## src/rtl/fb_write_ctrl.sv

```systemverilog
// fb_write_ctrl: PIO toggle handshakes to framebuffer writes and bank swaps.
// Back-bank clear sweep is built only when FBWC_CLEAR_EN is defined.
module fb_write_ctrl #(
    parameter int ADDR_W = 12,
    parameter int DATA_W = 24
) (
    input  logic              clk_clk,
    input  logic              reset_reset,
    input  logic [ADDR_W-1:0] wr_addr,
    input  logic [DATA_W-1:0] wr_data,
    input  logic [7:0]        wr_out_flags,
    output logic [7:0]        wr_in_flags,
    input  logic              frame_end,
    output logic              fb_we,
    output logic [ADDR_W:0]   fb_addr,
    output logic [DATA_W-1:0] fb_wdata,
    output logic              front_bank,
    output logic              busy
);

    typedef enum logic [2:0] {
        IDLE      = 3'd0,
        WRITE     = 3'd1,
        ACK_WR    = 3'd2,
`ifdef FBWC_CLEAR_EN
        CLEAR     = 3'd3,
`endif
        SWAP_WAIT = 3'd4
    } state_t;

    state_t state_q, state_d;

    logic [2:0]        ack_q, ack_d;
    logic              front_q, front_d;
    logic              busy_q, busy_d;
    logic              we_q, we_d;
    logic [ADDR_W:0]   addr_q, addr_d;
    logic [DATA_W-1:0] wdata_q, wdata_d;

    logic [2:0] pend;
    logic       gnt_wr;
    logic       gnt_swap;
    logic       unused_flags;

    assign pend   = wr_out_flags[2:0] ^ ack_q;
    assign gnt_wr = pend[0];

`ifdef FBWC_CLEAR_EN
    logic [ADDR_W-1:0] cnt_q, cnt_d;
    logic              gnt_clr;

    assign gnt_clr      = pend[2] & ~pend[0];
    assign gnt_swap     = pend[1] & ~pend[0] & ~pend[2];
    assign unused_flags = ^wr_out_flags[7:3];
`else
    assign gnt_swap     = pend[1] & ~pend[0];
    assign unused_flags = ^{wr_out_flags[7:3], pend[2]};
`endif

    // Next-state, handshake and write-port sequencing
    always_comb begin
        state_d = state_q;
        ack_d   = ack_q;
        front_d = front_q;
        addr_d  = addr_q;
        wdata_d = wdata_q;
`ifdef FBWC_CLEAR_EN
        cnt_d   = cnt_q;
`endif
        unique case (state_q)
            IDLE: begin
                unique case (1'b1)
                    gnt_wr: begin
                        state_d = WRITE;
                        addr_d  = {~front_q, wr_addr};
                        wdata_d = wr_data;
                    end
`ifdef FBWC_CLEAR_EN
                    gnt_clr: begin
                        state_d = CLEAR;
                        cnt_d   = '0;
                        addr_d  = {~front_q, {ADDR_W{1'b0}}};
                        wdata_d = wr_data;
                    end
`endif
                    gnt_swap: begin
                        state_d = SWAP_WAIT;
                    end
                    default: ;
                endcase
            end
            WRITE: begin
                ack_d[0] = ~ack_q[0];
                state_d  = ACK_WR;
            end
            ACK_WR: begin
                state_d = IDLE;
            end
`ifdef FBWC_CLEAR_EN
            CLEAR: begin
                if (cnt_q == '1) begin
                    ack_d[2] = ~ack_q[2];
                    state_d  = IDLE;
                end else begin
                    cnt_d  = cnt_q + ADDR_W'(1);
                    addr_d = {~front_q, cnt_d};
                end
            end
`endif
            SWAP_WAIT: begin
                if (frame_end) begin
                    front_d  = ~front_q;
                    ack_d[1] = ~ack_q[1];
                    state_d  = IDLE;
                end
            end
            default: begin
                state_d = IDLE;
            end
        endcase

        busy_d = (state_d != IDLE);
`ifdef FBWC_CLEAR_EN
        we_d   = (state_d == WRITE) || (state_d == CLEAR);
`else
        we_d   = (state_d == WRITE);
`endif
    end

    // State and registered outputs, synchronous reset
    always_ff @(posedge clk_clk) begin
        if (reset_reset) begin
            state_q <= IDLE;
            ack_q   <= '0;
            front_q <= 1'b0;
            busy_q  <= 1'b0;
            we_q    <= 1'b0;
            addr_q  <= '0;
            wdata_q <= '0;
`ifdef FBWC_CLEAR_EN
            cnt_q   <= '0;
`endif
        end else begin
            state_q <= state_d;
            ack_q   <= ack_d;
            front_q <= front_d;
            busy_q  <= busy_d;
            we_q    <= we_d;
            addr_q  <= addr_d;
            wdata_q <= wdata_d;
`ifdef FBWC_CLEAR_EN
            cnt_q   <= cnt_d;
`endif
        end
    end

    assign fb_we       = we_q;
    assign fb_addr     = addr_q;
    assign fb_wdata    = wdata_q;
    assign front_bank  = front_q;
    assign busy        = busy_q;
    assign wr_in_flags = {3'b000, front_q, busy_q, ack_q};

endmodule

```

## config.mk

```make
export PLATFORM = ihp-sg13g2
export DESIGN_NAME = fb_write_ctrl
export DESIGN_NICKNAME = d
export VERILOG_FILES = /design/src/rtl/fb_write_ctrl.sv
export SDC_FILE = /design/constraint.sdc
export NUM_CORES = 1
export LEC_CHECK = 0
export BUFFER_PORTS_ARGS = -buffer_cell sg13g2_buf_2
export CAP_MARGIN = 20
export CORE_MARGIN = 24
export CORE_UTILIZATION = 35
export DETAILED_ROUTE_END_ITERATION = 16
export GPL_ROUTABILITY_DRIVEN = 0
export GPL_TIMING_DRIVEN = 0
export MAX_ROUTING_LAYER = Metal4
export PLACE_DENSITY = 0.69
export SKIP_CTS_REPAIR_TIMING = 1
export SYNTH_ARGS = -nofsm -noshare
export SYNTH_HDL_FRONTEND = slang
export SYNTH_SLANG_ARGS = --single-unit
```

## constraint.sdc

```tcl
create_clock -name clk_clk -period 1.4 [get_ports clk_clk]
set_clock_uncertainty 0.15 [all_clocks]
set_input_delay 0.14 -clock clk_clk [delete_from_list [all_inputs] [get_ports clk_clk]]
set_output_delay 0.14 -clock clk_clk [all_outputs]
set_load 0.02 [all_outputs]
```

==> impl_metrics.tcl, run 1 <==
set metrics [dict create \
    hp-class "input pin to register" \
    finalWirelength_um 10300 \
    hold_viol 1 \
    routedWlPerCell_um 24.9 \
    drv_cap 0 \
    finalNonFillerCells 414 \
    critPathRequiredTime_ns 1.35 \
    clk_pin_slew_worst_paths_ns 0.05 \
    dp_slack_ns -0.126 \
    p_total_w 0.00348 \
    drt-initial-drc-count 113 \
    yosysTopAreaCell "dfrbpq_1" \
    antenna_found_initial 0 \
    yosysWarnings 1 \
    start_kind "register" \
    crit_family "buffers and inverters" \
    yosysMostFrequentCell "dfrbpq_1" \
    rrSetupSlack_ns 0.1 \
    cts_buffer_depth 2 \
    whs_ns -0.00900 \
    ys_ff_latch 44 \
    cellPowerDensity_nw_per_um2 600 \
    violations "negative hold slack" \
    fin_crit_ns 1.30 \
    wl_metal3_um 4520 \
    numPortBuffers 83 \
    grt_util_all_layers_pct 8.08 \
    reg2regPathDepth 7 \
    overflow 0 \
    synth_top_area_share_pct 57.2 \
    die_area_um2 23000 \
    drive_above_1_share_pct 28.3 \
    place_inst 363 \
    design.core.area_um2 10200 \
    nNetsFinal 459 \
    yosysUniqueCellTypes 23 \
    slew_headroom_pct 92.5 \
    cpPeakStageDelay_ns 0.23 \
    cp_max_fo 8 \
    drv_fanout 0 \
    regArea_um2 2160 \
    syn_inst 214 \
    clock_sinks 44 \
    vias 2094 \
    end_kind "register" \
    synthesis.area_per_instance_um2 17.6 \
    start_util_pct 37.0 \
    synth_commonest_cells "44 x dfrbpq_1, 42 x a21oi_1, 40 x o21ai_1" \
    die_y_um 152 \
    grt_pass1_wl_um 14800 \
    setup_viol 0 \
    drv_slew 0 \
    irDropWorstVdd_mv 4.82 \
    cts_buffers 9 \
    p_leak_nw 310 \
    ant_nets 0 \
    path_buf_inv 4 \
    fin_crit_sh_pct 93.1 \
    dp_hpwl_um 7810 \
    path_cells "or3_1 -> buf_4 -> buf_2 -> buf_4 -> buf_2 -> o21ai_1 -> a21oi_1" \
    wl_metal4_um 49 \
    outcome "finished with violations" \
    yosysSeqAreaShare_pct 57.2 \
    hold_depth 2 \
    clkLatencyLatePin_ns 0.23 \
    root_buffer "buf_4" \
    max_freq_mhz 768 \
    syn_area_um2 3770 \
    die_w_um 152 \
    multi_input_area_um2 1290 \
    drc_errors 0 \
    timing.final.ws_setup_ns 0.0972 \
    num-fill-cells 585 \
    worstMarginPinSlew_ns 0.189 \
    criticalPathCategory "register to register" \
    arrival_ns 1.26 \
    vias_per_cell 5.06 \
    syn2layout_area_growth_pct 53.9 \
    dr.pass1.iters 4 \
    htreeDepth 3 \
    synthTopCellsByArea "dfrbpq_1 57%, a21oi_1 10%, o21ai_1 9.6%" \
    boundaryPins 95 \
    wl_metal2_um 5750 \
    synth_flop_cell "dfrbpq_1" \
    taps 0 \
    rows 26 \
    grt_max_degree 9 \
    critical_path_depth 7 \
    grt_pass1_vias 2177 \
    fin_setup_tns_ns 0 \
    insertedDiodeCount 0 \
    slowest_stage "dfrbpq_2" \
    top_layer_used "Metal4" \
    cts_tree "done" \
]
cell families after synthesis:
| logic type | Yosys count | share of synthesized area (%) |
|---|---|---|
| AOI/OAI and AO/OA | 83 | 20.0 |
| and+or+nand+nor | 53 | 13.1 |
| DFF | 44 | 57.2 |
| buffers and inverters | 29 | 8.09 |
| xor gates and xnor gates | 3 | 1.16 |
| other | 2 | 0.385 |
layout by cell type (no fill, tap or decap), drive strengths merged:
master	count
nor2	2
nand4	1
a22oi	1
xor2	2
dfrbpq	44
or2	2
nand3	37
dlygate4sd3	37
nand2	2
nor3	5
nand3b	1
tielo	4
tiehi	44
or3	2
o21ai	40
inv	6
xnor2	1
a21oi	42
nor2b	1
buf	140
path summary, 6_finish.rpt:
path,startpoint,to
min,reset_reset,fb_wdata[21]
max,state_q[0],fb_wdata[5]
max reg2reg,state_q[0],fb_wdata[5]
min reg2reg,fb_addr[12],fb_addr[12]
state kept, by name (all words and copies together), names as in the netlist:
register	flops
ack_q	2
busy	1
fb_addr	13
fb_wdata	24
front_bank	1
state_q	3
power breakdown:
part	internal (W)	switching, W
Sequential	0.00192	0.0000623
Combinational	0.000420	0.000529
Clock	0.000245	0.000297
final cells by class:
type / instances / area share (%)
flip-flops and latches: 44 / 37.3
repair buffers: 141 / 26.5
inverters: 2 / 0.188
clock buffers: 9 / 2.25
plain buffers: 27 / 5.07
clock inverters: 4 / 0.375
tie cells: 48 / 6.01
multi-input cells: 139 / 22.3
stage by stage:
step	util (%)	cell area [um2]
final	56.9	5800
after global routing	56.9	5800
after CTS	50.6	5150
after detailed placement	49.1	5000
after global placement	47.6	4850
after floorplan	-	4100
worst register-to-register path, stage by stage, from the launching register on:
cell and delay [ns]:
dfrbpq_2 0.23, or3_1 0.12, buf_4 0.10, buf_2 0.14, buf_4 0.13, buf_2 0.14, o21ai_1 0.08, a21oi_1 0.09
per-layer routing:
layer,vias to the layer above,track usage [%]
Metal1,1138,-
Metal4,0,0
Metal5,-,-
Metal2,934,14.0
Metal3,22,9.71
(Power assumes the default switching activity.)
==> run 2, diff against run 1 <==
CTS_CLUSTER_SIZE = 6   (was default)
PLACE_DENSITY = 0.66   (was 0.69)
SLEW_MARGIN = 20   (was default)
==> run 2 against run 1 <==
Against the previous run: the run now ends clean; routed wire length up 1.0%; combinational power up 0.5%; clock power about the same; first-iteration DRC count down 7.1%; sequential power about the same; cell count up 0.72%; largest cell class unchanged; die area unchanged; maximum frequency down 0.93%; core utilization up 0.30 points.
==> impl_metrics.tcl, run 2 (same netlist as run 1, synthesis figures left out) <==
set metrics [dict create \
    hp-class "input pin to register" \
    taps 0 \
    cellPowerDensity_nw_per_um2 598 \
    numPortBuffers 83 \
    grt_pass1_vias 2149 \
    grt_util_all_layers_pct 8.02 \
    htreeDepth 3 \
    regArea_um2 2160 \
    die_y_um 152 \
    die_w_um 152 \
    clk_pin_slew_worst_paths_ns 0.05 \
    drv_slew 0 \
    antenna_found_initial 0 \
    drt-initial-drc-count 105 \
    end_kind "register" \
    rrSetupSlack_ns 0.08 \
    drv_cap 0 \
    cts_buffer_depth 2 \
    rows 26 \
    nNetsFinal 462 \
    max_freq_mhz 760 \
    rr_startpoint "state_q[0]" \
    insertedDiodeCount 0 \
    die_area_um2 23000 \
    setup_viol 0 \
    arrival_ns 1.27 \
    fin_area_um2 5830 \
    criticalPathCategory "register to register" \
    critPathRequiredTime_ns 1.35 \
    num-fill-cells 584 \
    dp_slack_ns -0.178 \
    cpPeakStageDelay_ns 0.24 \
    dp_hpwl_um 7790 \
    fin_setup_tns_ns 0 \
    start_util_pct 37.0 \
    cts_tree "done" \
    placed_area_um2 5000 \
    fin_crit_ns 1.32 \
    vias 2126 \
    p_leak_nw 308 \
    design.core.area_um2 10200 \
    routedWlPerCell_um 25.0 \
    ant_nets 0 \
    irDropWorstVdd_mv 5.72 \
    syn2layout_area_growth_pct 54.8 \
    mostFrequentLayoutCell "buf_2" \
    overflow 0 \
    finalWirelength_um 10400 \
    drv_fanout 0 \
    hold_viol 0 \
    slowest_stage "dfrbpq_2" \
    path_cells "or3_1 -> buf_4 -> buf_2 -> buf_4 -> buf_2 -> o21ai_1 -> a21oi_1" \
    worstMarginPinSlew_ns 0.194 \
    grt_max_degree 9 \
    min_to "state_q[2]" \
    reg2regPathDepth 7 \
    grt_pass1_wl_um 14800 \
    boundaryPins 95 \
    drive_above_1_share_pct 28.1 \
    start_kind "register" \
    fin_crit_sh_pct 93.9 \
    outcome "completed" \
    clkLatencyLatePin_ns 0.24 \
    drc_errors 0 \
    cts_buffers 9 \
    p_total_w 0.00349 \
    multi_input_area_um2 1290 \
    dr.pass1.iters 4 \
    vias_per_cell 5.10 \
    slew_headroom_pct 92.3 \
    layout_common_cells "93 x buf_2, 44 x tiehi, 42 x a21oi_1, 40 x o21ai_1, 40 x dfrbpq_1" \
    hp-start "wr_out_flags[1]" \
    root_buffer "buf_4" \
    timing.final.ws_setup_ns 0.0850 \
    largest_reg_flops 24 \
    hold_depth 4 \
    clock_sinks 44 \
    whs_ns 0.0401 \
    worstReg2RegEnd "fb_wdata[14]" \
    cp_max_fo 8 \
]
[run 2: cell types whose count changed in the layout (fill, tap and decap cells not counted)]
cell and change:
dlygate4sd3_1 +1, buf_1 +2
[run 2: worst max path at each step]
stage	from	to	slack (ns)	depth (start not counted)
2_1_floorplan	ack_q[0]	fb_wdata[10]	0.33	5
3_3_place_gp	state_q[0]	fb_wdata[14]	0.27	5
3_5_place_dp	ack_q[0]	fb_wdata[14]	-0.18	7
4_1_cts	ack_q[0]	fb_wdata[14]	-0.20	7
5_1_grt	state_q[0]	fb_wdata[12]	-0.04	7
6_report	state_q[0]	fb_wdata[14]	0.08	7
[run 2: worst max-delay path, delay by kind of cell (launching register included)]
kind / cells / cell delay (ns)
buffers and inverters: 4 / 0.50
and+or+nand+nor: 1 / 0.12
DFF: 1 / 0.24
AOI/OAI and AO/OA: 2 / 0.17
[run 2: metrics by stage]
stage	cells	utilization, %
final	417	57.2
after global routing	417	57.2
after CTS	376	50.6
after detailed placement	363	49.1
after global placement	343	47.6
after floorplan	260	-
[run 2: area by class of cell]
class                      count  area share (%)
timing repair buffer         144            26.9
clock inverter                 4           0.373
inverter                       2           0.187
buffer                        27            5.04
sequential                    44            37.1
tie                           48            5.98
multi-input combinational    139            22.2
clock buffer                   9            2.24
[run 2: per-layer routing]
layer / wire length (um) / part of all wire [%] / track usage (%) / vias up
Metal5: 0 / 0 / - / -
Metal2: 5890 / 56 / 14.2 / 956
Metal1: - / - / - / 1148
Metal4: 122 / 1.2 / 0 / 0
Metal3: 4410 / 42 / 9.44 / 22
[run 2: power by group]
part           internal, W  switching, W
sequential         0.00192     0.0000658
combinational     0.000426      0.000528
clock             0.000245      0.000297
==> run 3, diff against run 2 <==
CORE_UTILIZATION = 40   (was 35)
PLACE_DENSITY = 0.73   (was 0.66)
==> run 3 against run 2 <==
Against the previous run: clock power decreased by 0.9%; largest cell class unchanged; total power decreased by 0.11%; register-to-register slack about the same; critical endpoint is now fb_wdata[20]; first-iteration DRC count increased by 40%; critical path type unchanged; global-route usage increased by 0.70 points.
==> impl_metrics.tcl, run 3 (same netlist as run 1, synthesis figures left out) <==
set metrics [dict create \
    syn2layout_area_growth_pct 54.1 \
    end_kind "register" \
    seqPwrFrac_pct 57.2 \
    outcome "completed" \
    cellPowerDensity_nw_per_um2 600 \
    dp_hpwl_um 7670 \
    insertedDiodeCount 0 \
    layout_common_cells "92 x buf_2, 44 x tiehi, 42 x a21oi_1, 40 x o21ai_1, 40 x dfrbpq_1" \
    htreeDepth 3 \
    taps 0 \
    hp-class "input pin to register" \
    die_area_um2 21000 \
    clock_sinks 44 \
    slew_headroom_pct 92.6 \
    mostFrequentLayoutCell "buf_2" \
    final_util_pct 63.3 \
    wl_metal2_um 5560 \
    drc_errors 0 \
    max_freq_mhz 768 \
    num-fill-cells 474 \
    timing.final.ws_setup_ns 0.0986 \
    drv_cap 0 \
    place_inst 363 \
    arrival_ns 1.26 \
    nNetsFinal 459 \
    start_util_pct 41.1 \
    grt_max_degree 9 \
    vias_per_cell 5.23 \
    drv_fanout 0 \
    dr.pass1.iters 4 \
    cp_max_fo 8 \
    die_y_um 145 \
    grt_util_all_layers_pct 8.72 \
    start_kind "register" \
    power_frac_comb_pct 27.4 \
    fin_setup_tns_ns 0 \
    clock_power_share_pct 15.4 \
    wl_metal3_um 4470 \
    cts_tree "done" \
    cts_buffers 9 \
    wl_metal4_um 259 \
    worstMarginPinSlew_ns 0.185 \
    drive_above_1_share_pct 28.3 \
    fin_crit_sh_pct 93.0 \
    p_leak_nw 252 \
    design.core.area_um2 9160 \
    irDropWorstVdd_mv 5.61 \
    finalWirelength_um 10300 \
    top_layer_used "Metal4" \
    fin_crit_ns 1.30 \
    clkLatencyLatePin_ns 0.23 \
    antenna_found_initial 0 \
    power_switching_w 0.000889 \
    vias 2164 \
    rows 25 \
    setup_viol 0 \
    boundaryPins 95 \
    grt_pass1_vias 2168 \
    multi_input_area_um2 1290 \
    dp_slack_ns -0.137 \
    die_w_um 145 \
    largest_reg_flops 24 \
    hold_viol 0 \
    rsz0062_at_grt "no" \
    drv_slew 0 \
    ant_nets 0 \
    criticalPathCategory "register to register" \
    switching_share_pct 25.5 \
    grt_pass1_wl_um 14600 \
    clk_pin_slew_worst_paths_ns 0.05 \
    numPortBuffers 83 \
    critPathRequiredTime_ns 1.36 \
    drt-initial-drc-count 147 \
    root_buffer "buf_4" \
    overflow 0 \
    finalNonFillerCells 414 \
    regArea_um2 2160 \
    intPower_w 0.00259 \
    cts_buffer_depth 2 \
    routedWlPerCell_um 24.8 \
]
==> run 3: cell types whose count changed in the layout (fill, tap and decap cells not counted) <==
cell           before  now
buf_4              15   16
buf_2              93   92
buf_1              30   28
dlygate4sd3_1      38   37
==> run 3: layer usage <==
layer	track usage, %	vias up
Metal4	0	0
Metal2	15.4	976
Metal3	10.3	43
Metal1	-	1145
Metal5	-	-
==> run 3: area by class of cell <==
type | instances | share of cell area [%]
flip-flops and latches | 44 | 37.3
repair buffers | 141 | 26.6
multi-input cells | 139 | 22.3
tie cells | 48 | 6.00
plain buffers | 27 | 5.06
clock buffers | 9 | 2.25
clock inverters | 4 | 0.375
inverters | 2 | 0.188
==> run 3: power by group through the flow <==
stage          sequential, W  clock [W]  combinational (W)
6_report             0.00199   0.000537           0.000954
5_1_grt              0.00200   0.000605            0.00105
4_1_cts              0.00199   0.000553           0.000861
3_5_place_dp         0.00201          0           0.000856
3_3_place_gp         0.00200          0           0.000797
2_1_floorplan        0.00209          0           0.000423
==> run 3: per-stage QoR <==
| step | power (W) | area (um2) | hold slack [ns] |
|---|---|---|---|
| final | 0.00348 | 5800 | 0.00478 |
| after global routing | 0.00365 | 5800 | 0.00832 |
| after CTS | 0.00340 | 5150 | -0.0799 |
| after detailed placement | 0.00287 | 5000 | 0.134 |
| after global placement | 0.00280 | 4850 | 0.130 |
| after floorplan | 0.00251 | 4100 | 0.0984 |
==> run 3: path summary, 6_finish.rpt <==
check | from | to | slack (ns) | cells past startpoint
min | reset_reset | fb_wdata[21] | 0.005 | 2
max | ack_q[0] | fb_wdata[20] | 0.1 | 7
max reg2reg | ack_q[0] | fb_wdata[20] | 0.1 | 7
min reg2reg | fb_addr[12] | fb_addr[12] | 0.14 | 2
==> run 3: worst max-delay path, cell delays in order (launching register included) <==
cell and delay [ns]:
dfrbpq_2 0.23, xnor2_1 0.11, buf_4 0.13, buf_2 0.15, buf_8 0.11, buf_2 0.13, o21ai_1 0.09, a21oi_1 0.08
